[src/rtl/fft_pkg.sv]
// Shared FFT scheduler types and helpers: FSM state encoding, pipeline latency,
// bit reversal and radix-2 butterfly address arithmetic.
package fft_pkg;

  typedef enum logic [2:0] {
    IDLE,
    LOAD,
    FLUSH,
    ISSUE,
    DRAIN,
    DONE
  } state_t;

  // One ROM/RAM read cycle plus the shared multiplier and adder pipelines.
  function automatic int unsigned pipe_lat(input int unsigned mul_lat, input int unsigned add_lat);
    return 32'd1 + mul_lat + add_lat;
  endfunction

  function automatic int unsigned bitrev(input int unsigned k, input int unsigned width);
    int unsigned r;
    r = 0;
    for (int unsigned i = 0; i < width; i++) begin
      if (k[i]) r = r | (32'd1 << (width - 32'd1 - i));
    end
    return r;
  endfunction

  // Lower operand address of butterfly j in stage s (span 2^s).
  function automatic int unsigned bfly_a(input int unsigned j, input int unsigned s);
    return ((j >> s) << (s + 32'd1)) | (j & ((32'd1 << s) - 32'd1));
  endfunction

  function automatic int unsigned bfly_tw(input int unsigned j, input int unsigned s,
                                          input int unsigned log2n);
    return (j & ((32'd1 << s) - 32'd1)) << (log2n - 32'd1 - s);
  endfunction

endpackage

[src/rtl/fft_sched_dly.sv]
// Valid + address-pair shift register aligning write-back with issue.
module fft_sched_dly #(
  parameter int unsigned DEPTH = 3,
  parameter int unsigned AW    = 8
) (
  input  logic          clk,
  input  logic          rst,
  input  logic          in_valid,
  input  logic [AW-1:0] in_a,
  input  logic [AW-1:0] in_b,
  output logic          out_valid,
  output logic [AW-1:0] out_a,
  output logic [AW-1:0] out_b
);

  logic [DEPTH-1:0] v;
  logic [AW-1:0]    a [DEPTH];
  logic [AW-1:0]    b [DEPTH];

  always_ff @(posedge clk) begin
    if (!rst) begin
      v <= '0;
      for (int unsigned i = 0; i < DEPTH; i++) begin
        a[i] <= '0;
        b[i] <= '0;
      end
    end else begin
      v[0] <= in_valid;
      a[0] <= in_a;
      b[0] <= in_b;
      for (int unsigned i = 1; i < DEPTH; i++) begin
        v[i] <= v[i-1];
        a[i] <= a[i-1];
        b[i] <= b[i-1];
      end
    end
  end

  assign out_valid = v[DEPTH-1];
  assign out_a     = a[DEPTH-1];
  assign out_b     = b[DEPTH-1];

endmodule

[src/rtl/fft_sched.sv]
// In-place radix-2 FFT address/control scheduler: load, per-stage butterfly issue, drain.
// Define FFT_SCHED_BITREV_EN to bit-reverse the load write address.
module fft_sched
  import fft_pkg::*;
#(
  parameter int unsigned LOG2N   = 8,
  parameter int unsigned MUL_LAT = 4,
  parameter int unsigned ADD_LAT = 6
) (
  input  logic             clk,
  input  logic             rst,
  input  logic             start,
  output logic             busy,
  output logic             done,
  output logic [LOG2N-1:0] addr_i,
  output logic             load_we,
  output logic [LOG2N-1:0] load_addr,
  output logic [LOG2N-1:0] rd_addr_a,
  output logic [LOG2N-1:0] rd_addr_b,
  output logic [LOG2N-2:0] tw_addr,
  output logic             issue,
  output logic             wr_en,
  output logic [LOG2N-1:0] wr_addr_a,
  output logic [LOG2N-1:0] wr_addr_b,
  output logic [3:0]       stage
);

  localparam int unsigned N        = 32'd1 << LOG2N;
  localparam int unsigned HALF_N   = N / 32'd2;
  localparam int unsigned PIPE_LAT = pipe_lat(MUL_LAT, ADD_LAT);
  localparam int unsigned DW       = $clog2(PIPE_LAT) + 1;
  localparam int unsigned TW       = LOG2N - 1;

  state_t           state;
  logic [LOG2N-1:0] cnt;
  logic [DW-1:0]    dcnt;
  logic             ld_valid;
  logic [LOG2N-1:0] load_map;

  logic             iss_next;
  int unsigned      j_next;
  int unsigned      s_next;

  always_comb begin
`ifdef FFT_SCHED_BITREV_EN
    load_map = LOG2N'(bitrev(32'(addr_i), LOG2N));
`else
    load_map = addr_i;
`endif
  end

  // The butterfly for the following cycle is chosen here so the issue
  // outputs can be registered alongside the state transition.
  always_comb begin
    iss_next = 1'b0;
    j_next   = 0;
    s_next   = 32'(stage);
    case (state)
      FLUSH: begin
        iss_next = 1'b1;
        s_next   = 0;
      end
      ISSUE: begin
        if (cnt != LOG2N'(HALF_N - 1)) begin
          iss_next = 1'b1;
          j_next   = 32'(cnt) + 32'd1;
        end
      end
      DRAIN: begin
        if (dcnt == DW'(PIPE_LAT - 1) && stage != 4'(LOG2N - 1)) begin
          iss_next = 1'b1;
          s_next   = 32'(stage) + 32'd1;
        end
      end
      default: ;
    endcase
  end

  always_ff @(posedge clk) begin
    if (!rst) begin
      state     <= IDLE;
      cnt       <= '0;
      dcnt      <= '0;
      ld_valid  <= 1'b0;
      busy      <= 1'b0;
      done      <= 1'b0;
      addr_i    <= '0;
      load_we   <= 1'b0;
      load_addr <= '0;
      issue     <= 1'b0;
      rd_addr_a <= '0;
      rd_addr_b <= '0;
      tw_addr   <= '0;
      stage     <= '0;
    end else begin
      issue     <= iss_next;
      rd_addr_a <= iss_next ? LOG2N'(bfly_a(j_next, s_next)) : '0;
      rd_addr_b <= iss_next ? LOG2N'(bfly_a(j_next, s_next) + (32'd1 << s_next)) : '0;
      tw_addr   <= iss_next ? TW'(bfly_tw(j_next, s_next, LOG2N)) : '0;
      load_we   <= ld_valid;
      load_addr <= ld_valid ? load_map : '0;
      done      <= 1'b0;
      addr_i    <= '0;
      ld_valid  <= 1'b0;
      case (state)
        IDLE: begin
          if (start) begin
            state    <= LOAD;
            busy     <= 1'b1;
            cnt      <= '0;
            ld_valid <= 1'b1;
          end
        end
        LOAD: begin
          if (cnt == LOG2N'(N - 1)) begin
            state <= FLUSH;
          end else begin
            cnt      <= cnt + 1'b1;
            addr_i   <= cnt + 1'b1;
            ld_valid <= 1'b1;
          end
        end
        FLUSH: begin
          state <= ISSUE;
          stage <= '0;
          cnt   <= '0;
        end
        ISSUE: begin
          if (cnt == LOG2N'(HALF_N - 1)) begin
            state <= DRAIN;
            dcnt  <= '0;
          end else begin
            cnt <= cnt + 1'b1;
          end
        end
        DRAIN: begin
          if (dcnt == DW'(PIPE_LAT - 1)) begin
            if (stage == 4'(LOG2N - 1)) begin
              state <= DONE;
              busy  <= 1'b0;
              done  <= 1'b1;
              stage <= '0;
            end else begin
              state <= ISSUE;
              stage <= stage + 1'b1;
              cnt   <= '0;
            end
          end else begin
            dcnt <= dcnt + 1'b1;
          end
        end
        DONE:    state <= IDLE;
        default: state <= IDLE;
      endcase
    end
  end

  fft_sched_dly #(
    .DEPTH(PIPE_LAT),
    .AW   (LOG2N)
  ) u_dly (
    .clk      (clk),
    .rst      (rst),
    .in_valid (issue),
    .in_a     (rd_addr_a),
    .in_b     (rd_addr_b),
    .out_valid(wr_en),
    .out_a    (wr_addr_a),
    .out_b    (wr_addr_b)
  );

endmodule

[config.mk]
export PLATFORM = asap7
export DESIGN_NAME = fft_sched
export DESIGN_NICKNAME = d
export VERILOG_FILES = /design/src/rtl/fft_pkg.sv /design/src/rtl/fft_sched_dly.sv /design/src/rtl/fft_sched.sv
export SDC_FILE = /design/constraint.sdc
export NUM_CORES = 1
export LEC_CHECK = 0
export BUFFER_PORTS_ARGS = -buffer_cell BUFx2_ASAP7_75t_R
export CAP_MARGIN = 20
export CORE_MARGIN = 1.2
export CORE_UTILIZATION = 54
export CORNER = TC
export DETAILED_ROUTE_END_ITERATION = 6
export PLACE_DENSITY_LB_ADDON = 0.25
export REMOVE_ABC_BUFFERS = 1
export SLEW_MARGIN = 20
export SYNTH_ARGS = -nofsm -noshare
export SYNTH_HDL_FRONTEND = slang
export SYNTH_SLANG_ARGS = --single-unit
[constraint.sdc]
# times in ps, capacitances in fF
create_clock -name clk -period 350 [get_ports clk]
set_clock_uncertainty 5 [all_clocks]
set_input_delay 105 -clock clk [delete_from_list [all_inputs] [get_ports clk]]
set_output_delay 105 -clock clk [all_outputs]
set_load 2 [all_outputs]
### After elaboration in Yosys (flattened, before gate mapping)

Memories as Yosys holds them, arrays and structs flattened.
Cells that the tools add are included.

| cells by class | value |
|---|---|
| add/sub/neg operators | 9 |
| eq/ne operators | 19 |
| shifts and indexed selects | 4 |
| multiplexer cells | 57 |
| bitwise logic cells | 26 |
| reduce and logical (&&, ||, !) cells | 15 |

Operators by type and width:

| operator | count |
|---|---|
| 8-bit two-way mux | 27 |
| 8-bit case mux with 5 select lines | 1 |
| 32-bit by 1-bit adder with 32-bit output, second input constant | 1 |
| 9-bit by 32-bit bitwise AND with 32-bit output | 1 |
| 1-bit by 5-bit << shifter with 32-bit output, first input constant | 1 |
| 32-bit by 32-bit << shifter with 7-bit output | 1 |
| 32-bit by 32-bit << shifter with 8-bit output | 1 |
| 32-bit by 32-bit right shift with 32-bit output | 1 |
| 3-bit by 32-bit subtractor with 32-bit output, first input constant | 1 |
| 32-bit by 1-bit subtractor with 32-bit output, second input constant | 1 |
| 1-bit bitwise OR | 22 |
| 5-bit case mux with 2 select lines | 2 |
| 9-bit two-way mux | 2 |
| 2-bit != test, second input constant | 9 |
| 3-bit two-way mux | 5 |
| 5-bit two-way mux | 3 |
| 3-bit case mux with 5 select lines | 1 |
| 1-bit two-way mux | 10 |
| 8-bit by 1-bit adder with 9-bit output, second input constant | 1 |
| 8-bit by 1-bit adder with 8-bit output, second input constant | 1 |
| 8-bit adder | 1 |
| 8-bit by 7-bit == test with 1-bit output, second input constant | 1 |
| 8-bit == test, second input constant | 1 |
| 4-bit two-way mux | 2 |
| other kinds (24) | 33 |

| storage, ports and cells | value |
|---|---|
| register bits | 75 |
| RAM bits | 176 |
| input bits | 3 |
| output and inout bits | 64 |
| word-level logic and storage cells | 147 |
| memories | 2 |

Memories:

| name | words | bits a word | read ports | clocked after Yosys merged registers in | wr ports | RTL line | text |
|---|---|---|---|---|---|---|---|
| u_dly.a | 11 | 8 | 11 | 0 | 11 | fft_sched_dly.sv:17 | `logic [AW-1:0] a [DEPTH];` |
| u_dly.b | 11 | 8 | 11 | 0 | 11 | fft_sched_dly.sv:18 | `logic [AW-1:0] b [DEPTH];` |

### Depth between registers and ports, before layout

Gate-level depths: netlist of run 1.

| depth | value |
|---|---|
| word-level depth | 9 |
| mapped depth | 12 |
| gate-level depth less buffers | 9 |

### By module

A second synthesis of run 1 with hierarchy kept.

| second synthesis, totals | value |
|---|---|
| cells, all modules | 1051 |
| area, all modules | 140.230 sq um |

By module, submodules not included:

| module | instances | cells each | area each (sq um) | sequential area each (sq um) |
|---|---|---|---|---|
| fft_sched_dly | 1 | 581 | 83.952 | 54.529 |
| fft_sched | 1 | 470 | 56.279 | 18.662 |

### Worst setup path after synthesis of run 1

No wires, ideal clock.

| path | value |
|---|---|
| path kind | reg-to-reg |
| start point | register dcnt[2] |
| end point | register rd_addr_b[6] |
| library setup time | 5.7 ps |
| data arrival time | 393.4 ps |
| required time | 339.3 ps |
| slack | -54.1 ps |
| cell stages (with the launch flop) | 12 |
| path buffers | 2 |
| clock period less this slack | 404.1 ps |
| cells stage by stage | DFFHQNx1 > INVx2 > OR5x1 > OR4x1 > BUFx6f > AND3x2 > OA211x2 > AO221x1 > AO31x2 > OA211x2 > BUFx6f > AO21x2 |

| on the way | value |
|---|---|
| word-level cells in the longest chain between the ends | 9 |
| elaborated cells on any way between the ends | 15 |
| those cells by class | 3 x add/sub; 1 x eq/ne; 3 x shift; 4 x mux; 2 x bitwise; 2 x reduce/logical |

Ends and longest elaborated chain:

| what | RTL line | text |
|---|---|---|
| from (decl) | fft_sched.sv:36 | `logic [DW-1:0] dcnt;` |
| from (signal assigned) | fft_sched.sv:149 | `dcnt <= dcnt + 1'b1;` |
| 5-bit by 4-bit == test with 1-bit output (*) | fft_sched.sv:70 | `if (dcnt == DW'(PIPE_LAT - 1) && stage != 4'(LOG2N - 1)) begin` |
| 1-bit logical AND (*) | fft_sched.sv:70 |  |
| branches (longest 7 deep; another with 32-bit by 1-bit adder with 32-bit output) | - |  |
| to (signal assigned) | fft_sched.sv:98 | `rd_addr_b <= iss_next ? LOG2N'(bfly_a(j_next, s_next) + (32'd1 << s_next)) : '0;` |
| to (decl) | fft_sched.sv:19 | `output logic [LOG2N-1:0] rd_addr_b,` |

Every way passes the cells marked *.
A chain may end at the register's enable or synchronous reset.

### Final worst setup path of run 1

| path | value |
|---|---|
| start point | register dcnt[0] |
| end point | register rd_addr_a[7] |

| on the way | value |
|---|---|
| word-level cells in the longest chain between the ends | 8 |
| elaborated cells on any way between the ends | 14 |
| those cells by class | 2 x add/sub; 1 x eq/ne; 3 x shift; 4 x mux; 2 x bitwise; 2 x reduce/logical |

Ends and longest elaborated chain:

| what | RTL line | text |
|---|---|---|
| 5-bit by 4-bit == test with 1-bit output (*) | fft_sched.sv:70 |  |
| 1-bit logical AND (*) | fft_sched.sv:70 |  |
| branches (longest 6 deep; another with 32-bit by 1-bit adder with 32-bit output) | - |  |
| to (signal assigned) | fft_sched.sv:97 | `rd_addr_a <= iss_next ? LOG2N'(bfly_a(j_next, s_next)) : '0;` |
| to (decl) | fft_sched.sv:18 | `output logic [LOG2N-1:0] rd_addr_a,` |

Marks and branches as above.

==> impl_results.md, run 1 <==
- Tightest Pin Transition: about 83 ps
- Fin nets: roughly 1.1k
- Final worst path period need: around 400 ps
- RSZ-0062 raised after global routing: yes
- Setup tns final: -666 ps
- Async SR Flop Fraction: 0%
- Share of layout cells above drive strength 1: 39.5%
- Num ports: 67
- Die X: 17.8 um
- Clock Pin Slew Worst Setup and Hold Paths: 16 ps
- ANT nets after route: 0
- Sequential share of the synthesized area: between 50 and 60%
- Max_cap viols: 0
- Crit share post-route: 115%
- VDD IR-drop max: between 4 and 5 mV
- Final Hold Fails: 0
- Combinational share of power: ~4.8%
- Internal: between 1 and 1.5 mW
- Sequential share of power: a little under three fifths
- Leading area contributor after synthesis: DFFHQNx1
- CTS H-tree lvls: 1
- Vias: between 7k and 8k
- Gr busiest metal: M3
- Leak: 162 nW
- Failing checks: negative setup slack
- Antenna cells: 0
- Clock Power Share: ~39%
- Final worst setup slack: -52.0 ps
- # setup viols final: 26
- Gr usage total: 7.71%
- Largest net degree at the start of global routing: 49
- GPL Wtd Cong: ~0.62
- Maximum clock insertion buffer count: 3
- Count of final max-slew check failures: 0
- DRC: 0
- DRT iter0 DRCs: 220
- Total iterations of the first detailed-routing run: 4
- Main flop type after synthesis: DFFHQNx1
- M3 Usage GRT: 17.0%
- CP Launch Type: register
- Post-synthesis register bit count: between 200 and 300
- Pwr dens: 9890 nW/um^2
- Worst EP required: 439 ps
- WL final: 2040 um
- Initial core utilization: 55.4%
- Grt total ovfl: 0
- Vias in the first global route: about 7.3k
- Slew headroom: about three quarters
- Total chip power: 1.53 mW
- Hold Buf Count CTS: 0
- Post-synth top area share: 56.9%
- Reg2Reg Setup Slack: -52 ps
- Sw power: roughly 320 uW
- Row cnt: 56
- Full die area: 318 sq um
- Core area: 232 sq um
- WHS Endpoint: u_dly.b[1][0]
- Fmax: 2490 MHz
- Setup Crit Path Kind: reg -> reg
- Outcome: finished with violations
- Critical Path Fanout Max: 5
- Synth warnings: 3
- Synth cell types: 37
- M4 track demand over resource: 2.25%
- Via density per instance: 6.25
- Hold Crit Class: reg -> reg
- R2R Path Start: dcnt[0]
- Hold path depth: 1
- Post-Syn Area per Cell: 0.146 sq um
- First-pass GRT wire length: about 3300 um
- CTS tree: built
- CTS buffer count: 27
- DIE HEIGHT: about 18 um
- Wire per inst: 1.68 um
- Mapped Area: between 100 and 150 sq um
- CTS Root Cell: BUFx4
- Worst-Skew Late Latency: 101 ps
- Mapped Cells: ~880
- Count of input and output buffers: 66
- Top post-synthesis cells by area: DFFHQNx1, NOR2x1, AND2x2
- Worst Hold Launch: u_dly.b[0][8]
- Sink Count: around 250
- Placed wire-length estimate: 1430 um
- Reg2Reg Depth: 11
- GRT M2 Usage: roughly 16%
- Worst r2r dst: rd_addr_a[7]
- Switching Fraction: roughly a fifth
- Arrival time worst endpoint: 491 ps
- Worst Setup End Kind: register
- Area growth syn-to-layout: 20.4%
- Hold slack: 38.0 ps
layout make-up:
cell class              count  area [sq um]
repair buffers            219          19.7
clock inverters             1         0.117
well taps                 112          3.27
multi-input cells         481          47.6
clock buffers              45          6.25
inverters                 103          4.67
fillers                  1132          77.0
flip-flops and latches    251          73.2
what timing repair did:
item / CTS / global route
pin swaps: 21 / 13
resized for setup: 19 / 12
setup endpoints to repair: 29 / 35
setup buffers: 25 / 7
stage by stage:
step / util, % / std cells / instance area [sq um] / setup WS, ps
2_1_floorplan: - / 835 / 125 / -544
3_3_place_gp: 62.4 / 1137 / 145 / -37.8
3_5_place_dp: 62.4 / 1137 / 145 / -41.1
4_1_cts: 66.4 / 1207 / 154 / -43.9
5_1_grt: 66.8 / 1212 / 155 / -58.2
6_report: 66.8 / 1212 / 155 / -52.0
worst max path at each step:
stage / start / end / slack [ps] / cells past startpoint
final: dcnt[0] / rd_addr_a[7] / -52 / 11
after global routing: dcnt[0] / rd_addr_a[7] / -58 / 11
after CTS: dcnt[4] / rd_addr_a[7] / -44 / 11
after detailed placement: dcnt[2] / rd_addr_b[6] / -41 / 9
after global placement: dcnt[2] / rd_addr_b[6] / -38 / 9
after floorplan: rst / stage[3] / -544 / 2
cell usage after synthesis (12+ instances only):
| library cell | number |
|---|---|
| DFFHQNx1 | 251 |
| NOR2x1 | 165 |
| INVx1 | 102 |
| AND2x2 | 76 |
| AND3x1 | 52 |
| BUFx2 | 39 |
| OA21x2 | 34 |
| AO21x1 | 31 |
| OR3x1 | 16 |
| NAND2x1 | 12 |
| OA211x2 | 12 |
state kept, by name, summed over array words and instances, names as in the netlist, 4 cells and up:
| name | flops |
|---|---|
| stage | 4 |
| u_dly.v | 11 |
| dcnt | 5 |
| rd_addr_b | 8 |
| addr_i | 8 |
| tw_addr | 7 |
| cnt | 8 |
| rd_addr_a | 8 |
| load_addr | 8 |
| u_dly.a | 88 |
| u_dly.b | 88 |
power by group through the flow:
| stage | sequential (mW) | combinational, mW | clock [mW] |
|---|---|---|---|
| after floorplan | 0.890 | 0.0410 | 0 |
| after global placement | 0.888 | 0.0720 | 0 |
| after detailed placement | 0.888 | 0.0721 | 0 |
| after CTS | 0.859 | 0.0732 | 0.610 |
| after global routing | 0.858 | 0.0772 | 0.637 |
| final | 0.860 | 0.0735 | 0.598 |
layer usage:
layer	wire length, um	vias up
M3	1030	365
M2	756	3910
M7	0	-
M4	170	85
M6	0	0
M1	-	3209
M5	73	0
cells in the final DEF (no fill, tap or decap), types with 3 or more instances in the layout:
cell and instances:
XNOR2x2 8, BUFx4 3, BUFx4f 8, AO21x1 30
AND4x1 6, INVx2 4, BUFx2 73, BUFx6f 25
OR4x1 3, OA211x2 12, BUFx8 24, AO22x1 4
AND2x2 73, AOI21x1 5, AO32x1 7, AND2x4 3
NOR2x1 165, AO31x2 7, DFFHQNx1 251, AND3x2 4
OR3x1 16, INVx1 97, OAI21x1 5, BUFx3 130
AO221x1 8, OR2x2 8, OA21x2 34, NAND2x1 11
AND3x1 50
cell families (layout without fill, tap and decap cells):
group | Yosys count | in the layout | share of synthesized area, %
AND/OR/NAND/NOR | 347 | 347 | 24.0
flip-flops | 251 | 251 | 56.9
buffers and inverters | 149 | 368 | 6.38
AO/OA/AOI/OAI | 124 | 124 | 11.5
XOR/XNOR | 10 | 10 | 1.25
worst max-delay path, stage by stage (launching register included):
cell,delay (ps)
DFFHQNx1,56
INVx1,14
OR5x1,57
BUFx3,26
OR3x1,33
BUFx3,22
AND3x1,18
OR2x2,29
AO222x2,44
OR2x2,24
AO221x1,37
AO22x2,30
Power figures use the tool's default switching activity.
==> inputs of run 2 (changes only) <==
- SKIP_CTS_REPAIR_TIMING: not set -> 1
- SKIP_LAST_GASP: not set -> 1
==> run 2 against run 1 <==
- utilization is 0.63 points lower
- first-iteration DRC count grew 3.6%
- wire length fell by 2.7%
- the flow still finishes with violations (negative setup slack)
- global-route usage is 0.30 points lower
- clock-buffer cell count unchanged
- register-to-register slack improved by 5 ps
- sequential share of layout area grew 0.45 points
- clock power barely moved
- total power about the same
==> impl_results.md, run 2 (same netlist as run 1, synthesis figures left out) <==
- Maximum clock insertion buffer count: 3 (unchanged)
- Outcome: finished with violations
- DIE HEIGHT: 17.8 um (unchanged)
- Full die area: 318 sq um (unchanged)
- Sink Count: 251 (unchanged)
- Final worst setup slack: -47.4 ps (+4.61 ps)
- Core area: 232 sq um (unchanged)
- Top Registers: u_dly.a x88, u_dly.b x88, u_dly.v x11
- Placed wire-length estimate: 1430 um (unchanged)
- VDD IR-drop max: 4.48 mV (about the same)
- Total chip power: 1.53 mW (about the same)
- Slew headroom: 71.2% (-2.9 points)
- DP Area: 145 sq um (unchanged)
- Sequential standard cell area: 73.2 sq um (unchanged)
- Setup Crit Path Kind: reg -> reg
- Count of final max-slew check failures: 0 (unchanged)
- Fmax: 2520 MHz (+1.2%)
- Multi-input gate area: 47.8 sq um (+0.34%)
- Vias in the first global route: 7062 (-3.0%)
- CTS H-tree lvls: 1 (unchanged)
- First-pass GRT wire length: 3220 um (-3.8%)
- Largest net degree at the start of global routing: 49 (unchanged)
- Critical Path Fanout Max: 5 (unchanged)
- Wire per inst: 1.66 um (-1.4%)
- Failing checks: negative setup slack
- Pwr dens: 9980 nW/um^2 (+0.93%)
- CTS buffer count: 27 (unchanged)
- CTS Root Cell: BUFx4
- Total iterations of the first detailed-routing run: 4 (unchanged)
- Num ports: 67 (unchanged)
- Final worst path period need: 397 ps (-4.61 ps)
- DRT iter0 DRCs: 228 (+3.6%)
- Worst EP required: 439 ps (about the same)
- Fill cells: 1137 (+0.44%)
- RSZ-0062 raised after global routing: yes
- Worst Setup End Kind: register
- # setup viols final: 25 (-3.8%)
- WL final: 1980 um (-2.7%)
- Fin nets: 1070 (-1.5%)
- Crit share post-route: 114% (-1.3 points)
- Tightest Pin Transition: 92.2 ps (+9.32 ps)
- Grt total ovfl: 0 (unchanged)
- Share of layout cells above drive strength 1: 38.7% (-0.80 points)
- Initial core utilization: 55.4% (unchanged)
- ANT nets after route: 0 (unchanged)
- Clock Pin Slew Worst Setup and Hold Paths: 16 ps (about the same)
- DRC: 0 (unchanged)
- Max_cap viols: 0 (unchanged)
- Hold slack: 37.6 ps (-0.388 ps)
- Leak: 159 nW (-2.2%)
- Arrival time worst endpoint: 487 ps (-5 ps)
- Antenna cells: 0 (unchanged)
- Design area: 153 sq um (-0.94%)
- Count of input and output buffers: 66 (unchanged)
- CTS tree: built
- Gr usage total: 7.42% (-0.30 points)
- Die X: 17.8 um (unchanged)
- GPL Wtd Cong: 0.617 (unchanged)
- Worst-Skew Late Latency: 101 ps (about the same)
- Via density per instance: 6.29 (+0.78%)
- Hold Crit Class: reg -> reg
- CP Launch Type: register
- Area growth syn-to-layout: 19.3%
- Most common cell after layout, fill and taps aside: DFFHQNx1
- Row cnt: 56 (unchanged)
- Final Hold Fails: 0 (unchanged)
- Vias: 7527 (-0.55%)
- Most frequent cells in the layout: DFFHQNx1, NOR2x1, BUFx3, INVx1, AND2x2
- Dpl ws: -41.1 ps (unchanged)
run 2: worst max-delay path, cell delays in order (launching register included):
cell and delay [ps]:
DFFHQNx1 55, INVx1 14, OR5x1 55, BUFx3 24, OR3x1 32, BUFx3 22
AND3x1 19, OR2x2 29, AO222x2 44, OR2x2 24, AO221x1 36, AO22x2 30
run 2: area by class of cell:
| type | instances | area share [%] |
|---|---|---|
| timing repair buffer | 202 | 11.8 |
| multi-input combinational | 482 | 31.2 |
| clock inverter | 1 | 0.0760 |
| clock buffer | 45 | 4.08 |
| sequential | 251 | 47.7 |
| tap | 112 | 2.13 |
| inverter | 103 | 3.03 |
run 2: routing by layer:
layer,wire [um],up-vias,global-route usage (%),part of all wire [%]
M1,-,3178,-,-
M2,748,3880,15.7,38
M3,1000,381,16.2,51
M4,160,88,2.24,8.1
M5,70,0,1.83,3.5
M6,0,0,0,0
M7,0,-,0,0
run 2: report_power, final:
| part | total (mW) | switching (mW) | internal, mW |
|---|---|---|---|
| registers | 0.860 | 0.00196 | 0.858 |
| logic | 0.0732 | 0.0435 | 0.0297 |
| clock network | 0.598 | 0.274 | 0.324 |
| total | 1.53 | 0.319 | 1.21 |
run 2: path summary, 6_finish.rpt:
path / start / to / slack, ps / depth (start not counted)
max: dcnt[4] / rd_addr_a[7] / -47 / 11
min: u_dly.b[0][8] / u_dly.b[1][0] / 38 / 1
max reg2reg: dcnt[4] / rd_addr_a[7] / -47 / 11
min reg2reg: u_dly.b[0][8] / u_dly.b[1][0] / 38 / 1
run 2: through the flow:
| stage | std cells | setup TNS, ps | utilization [%] |
|---|---|---|---|
| floorplan | 835 | -76802 | - |
| global placement | 1137 | -559 | 62.4 |
| detailed placement | 1137 | -598 | 62.4 |
| CTS | 1183 | -695 | 65.2 |
| global route | 1196 | -792 | 66.2 |
| finish | 1196 | -586 | 66.2 |
==> inputs of run 3 (changes only) <==
- CORE_UTILIZATION: 54 -> 40
==> run 3 against run 2 <==
- the run still ends with negative setup slack unresolved
- maximum frequency fell by 1.2%
- wire length rose by 3.3%
- worst hold slack worse by 3.0 ps
- sequential share of layout area shrank 0.53 points
- largest power group unchanged
- design area up 1.1%
- via count shrank 2.0%
- clock power is 14% higher
==> impl_results.md, run 3 (same netlist as run 1, synthesis figures left out) <==
- RSZ-0062 raised after global routing: yes
- CTS tree: built
- CTS Root Cell: BUFx4
- ANT nets after route: 0 (unchanged)
- Num ports: 67 (unchanged)
- DRC: 0 (unchanged)
- Crit share post-route: 115% (+1.4 points)
- Hold Crit Class: reg -> reg
- Routed wl M4: 153 um (-4.4%)
- Design area: 155 sq um (+1.1%)
- Most common cell after layout, fill and taps aside: DFFHQNx1
- Initial core utilization: 41.0% (-14 points)
- First-pass GRT wire length: 3240 um (+0.75%)
- Crit-path most repeated cell: OR4x1
- Area growth syn-to-layout: 20.7%
- Count of final max-slew check failures: 0 (unchanged)
- Cell class contributing the biggest share of worst-path delay: simple AND/OR/NAND/NOR gates
- Slew headroom: 57.2% (-14 points)
- Placed Instances: 1158 (+1.8%)
- Count of input and output buffers: 66 (unchanged)
- Share of layout cells above drive strength 1: 38.7% (about the same)
- DP Area: 145 sq um (+0.46%)
- Total iterations of the first detailed-routing run: 4 (unchanged)
- Vias: 7380 (-2.0%)
- Final worst path period need: 402 ps (+4.87 ps)
- Fmax: 2490 MHz (-1.2%)
- Most frequent cells in the layout: DFFHQNx1, NOR2x1, BUFx3, INVx1, BUFx2
- Final std cells w/o fill: 1216 (+1.7%)
- Worst EP required: 439 ps (about the same)
- Delay of the slowest cell on the worst path: 66 ps (+11 ps)
- DIE HEIGHT: 20.3 um (+14%)
- Critical Path Fanout Max: 6 (+1)
- Worst-Skew Late Latency: 102 ps (about the same)
- Setup tns final: -683 ps (-96.7 ps)
- DRT iter0 DRCs: 196 (-14%)
- Dpl ws: -47.2 ps (-6.09 ps)
- Antenna cells: 0 (unchanged)
- Setup Crit Path Kind: reg -> reg
- Clock Pin Slew Worst Setup and Hold Paths: 17 ps (about the same)
- Vias in the first global route: 6917 (-2.1%)
- GPL Wtd Cong: 0.591 (-4.3%)
- Outcome: finished with violations
- Top routing layer used: M5
- Post-layout util: 49.5% (-17 points)
- Wl on M2: 742 um (-0.80%)
- Max_cap viols: 0 (unchanged)
- Tightest Pin Transition: 137 ps (+44.9 ps)
- WL final: 2050 um (+3.3%)
- Core area: 314 sq um (+35%)
- Worst Setup End Kind: register
- Grt total ovfl: 0 (unchanged)
- Final worst setup slack: -52.3 ps (-4.87 ps)
- Fin nets: 1070 (unchanged)
- Failing checks: negative setup slack
- Arrival time worst endpoint: 491 ps (+4 ps)
- Placed wire-length estimate: 1460 um (+2.5%)
- Die X: 20.3 um (+14%)
- Leak: 160 nW (+1.0%)
- Gr usage total: 5.92% (-1.5 points)
- DR WL M3: 1090 um (+8.3%)
- Wire per inst: 1.68 um (+1.6%)
- Via density per instance: 6.07 (-3.6%)
- Top Registers: u_dly.a x88, u_dly.b x88, u_dly.v x11
- CP Cell Sequence: INVx1, OR5x1, OR4x1, BUFx6f, AND3x2, OA211x2, AO221x1, AND4x1, OR4x1, OA21x2
- CP Launch Type: register
- WP buf/inv: 2 (-1)
- # setup viols final: 28 (+12%)
- Sink Count: 251 (unchanged)
- CTS buffer count: 28 (+3.7%)
- Pwr dens: 10400 nW/um^2 (+4.4%)
- Maximum clock insertion buffer count: 3 (unchanged)
- Final Hold Fails: 0 (unchanged)
- Largest net degree at the start of global routing: 53 (+8.2%)
- Slowest-stage cell, CP: OR5x1
- CTS H-tree lvls: 1 (unchanged)
- VDD IR-drop max: 3.01 mV (-33%)
- Full die area: 413 sq um (+30%)
- Row cnt: 65 (+16%)
## run 3: cell types whose count changed in the layout (fill, tap and decap cells not counted), moves of 2 or more
cell    previous run  this run
BUFx6f            23        19
AND2x2            74        71
BUFx4f             8        11
AND2x4             3         5
BUFx24             0         2
INVx1             98       100
INVx2              3         1
OR4x1              2         4
OR4x2              2         0
## run 3: worst register-to-register path: stages (launching register included)
cell,delay (ps)
DFFHQNx1,55
INVx1,13
OR5x1,66
OR4x1,52
BUFx6f,26
AND3x2,19
OA211x2,38
AO221x1,38
AND4x1,21
OR4x1,36
OA21x2,26
## run 3: layer usage
layer	vias up	track usage (%)
M2	3810	11.8
M6	0	0
M7	-	0
M1	3181	-
M4	83	1.61
M3	306	13.6
M5	0	1.42
## run 3: final timing paths
check                                   start  slack, ps             to  cells past startpoint
worst min register to register  u_dly.a[4][8]         35  u_dly.a[5][0]                      1
worst min-delay path            u_dly.a[4][8]         35  u_dly.a[5][0]                      1
worst max register to register        dcnt[0]        -52   rd_addr_b[4]                     10
worst max-delay path                  dcnt[0]        -52   rd_addr_b[4]                     10
## run 3: final cells by class
cell class	instances	area, sq um
Fill cell	1539	159
Sequential cell	251	73.2
Multi-Input combinational cell	482	48.0
Timing Repair Buffer	201	17.8
Clock buffer	48	7.39
Inverter	103	4.62
Tap cell	130	3.79
Clock inverter	1	0.350
## run 3: report_power, final
group | total (mW) | leakage (nW) | internal, mW | switching [mW]
combinational | 0.0733 | 95.5 | 0.0294 | 0.0438
clock | 0.684 | 10.0 | 0.396 | 0.288
sequential | 0.860 | 54.9 | 0.857 | 0.00218
total | 1.62 | 160 | 1.28 | 0.334
## run 3: stage by stage
stage,power (mW),hold WS (ps)
3_3_place_gp,0.959,43.7
5_1_grt,1.66,34.5
6_report,1.62,34.6
3_5_place_dp,0.959,44.1
2_1_floorplan,0.931,43.9
4_1_cts,1.63,35.5
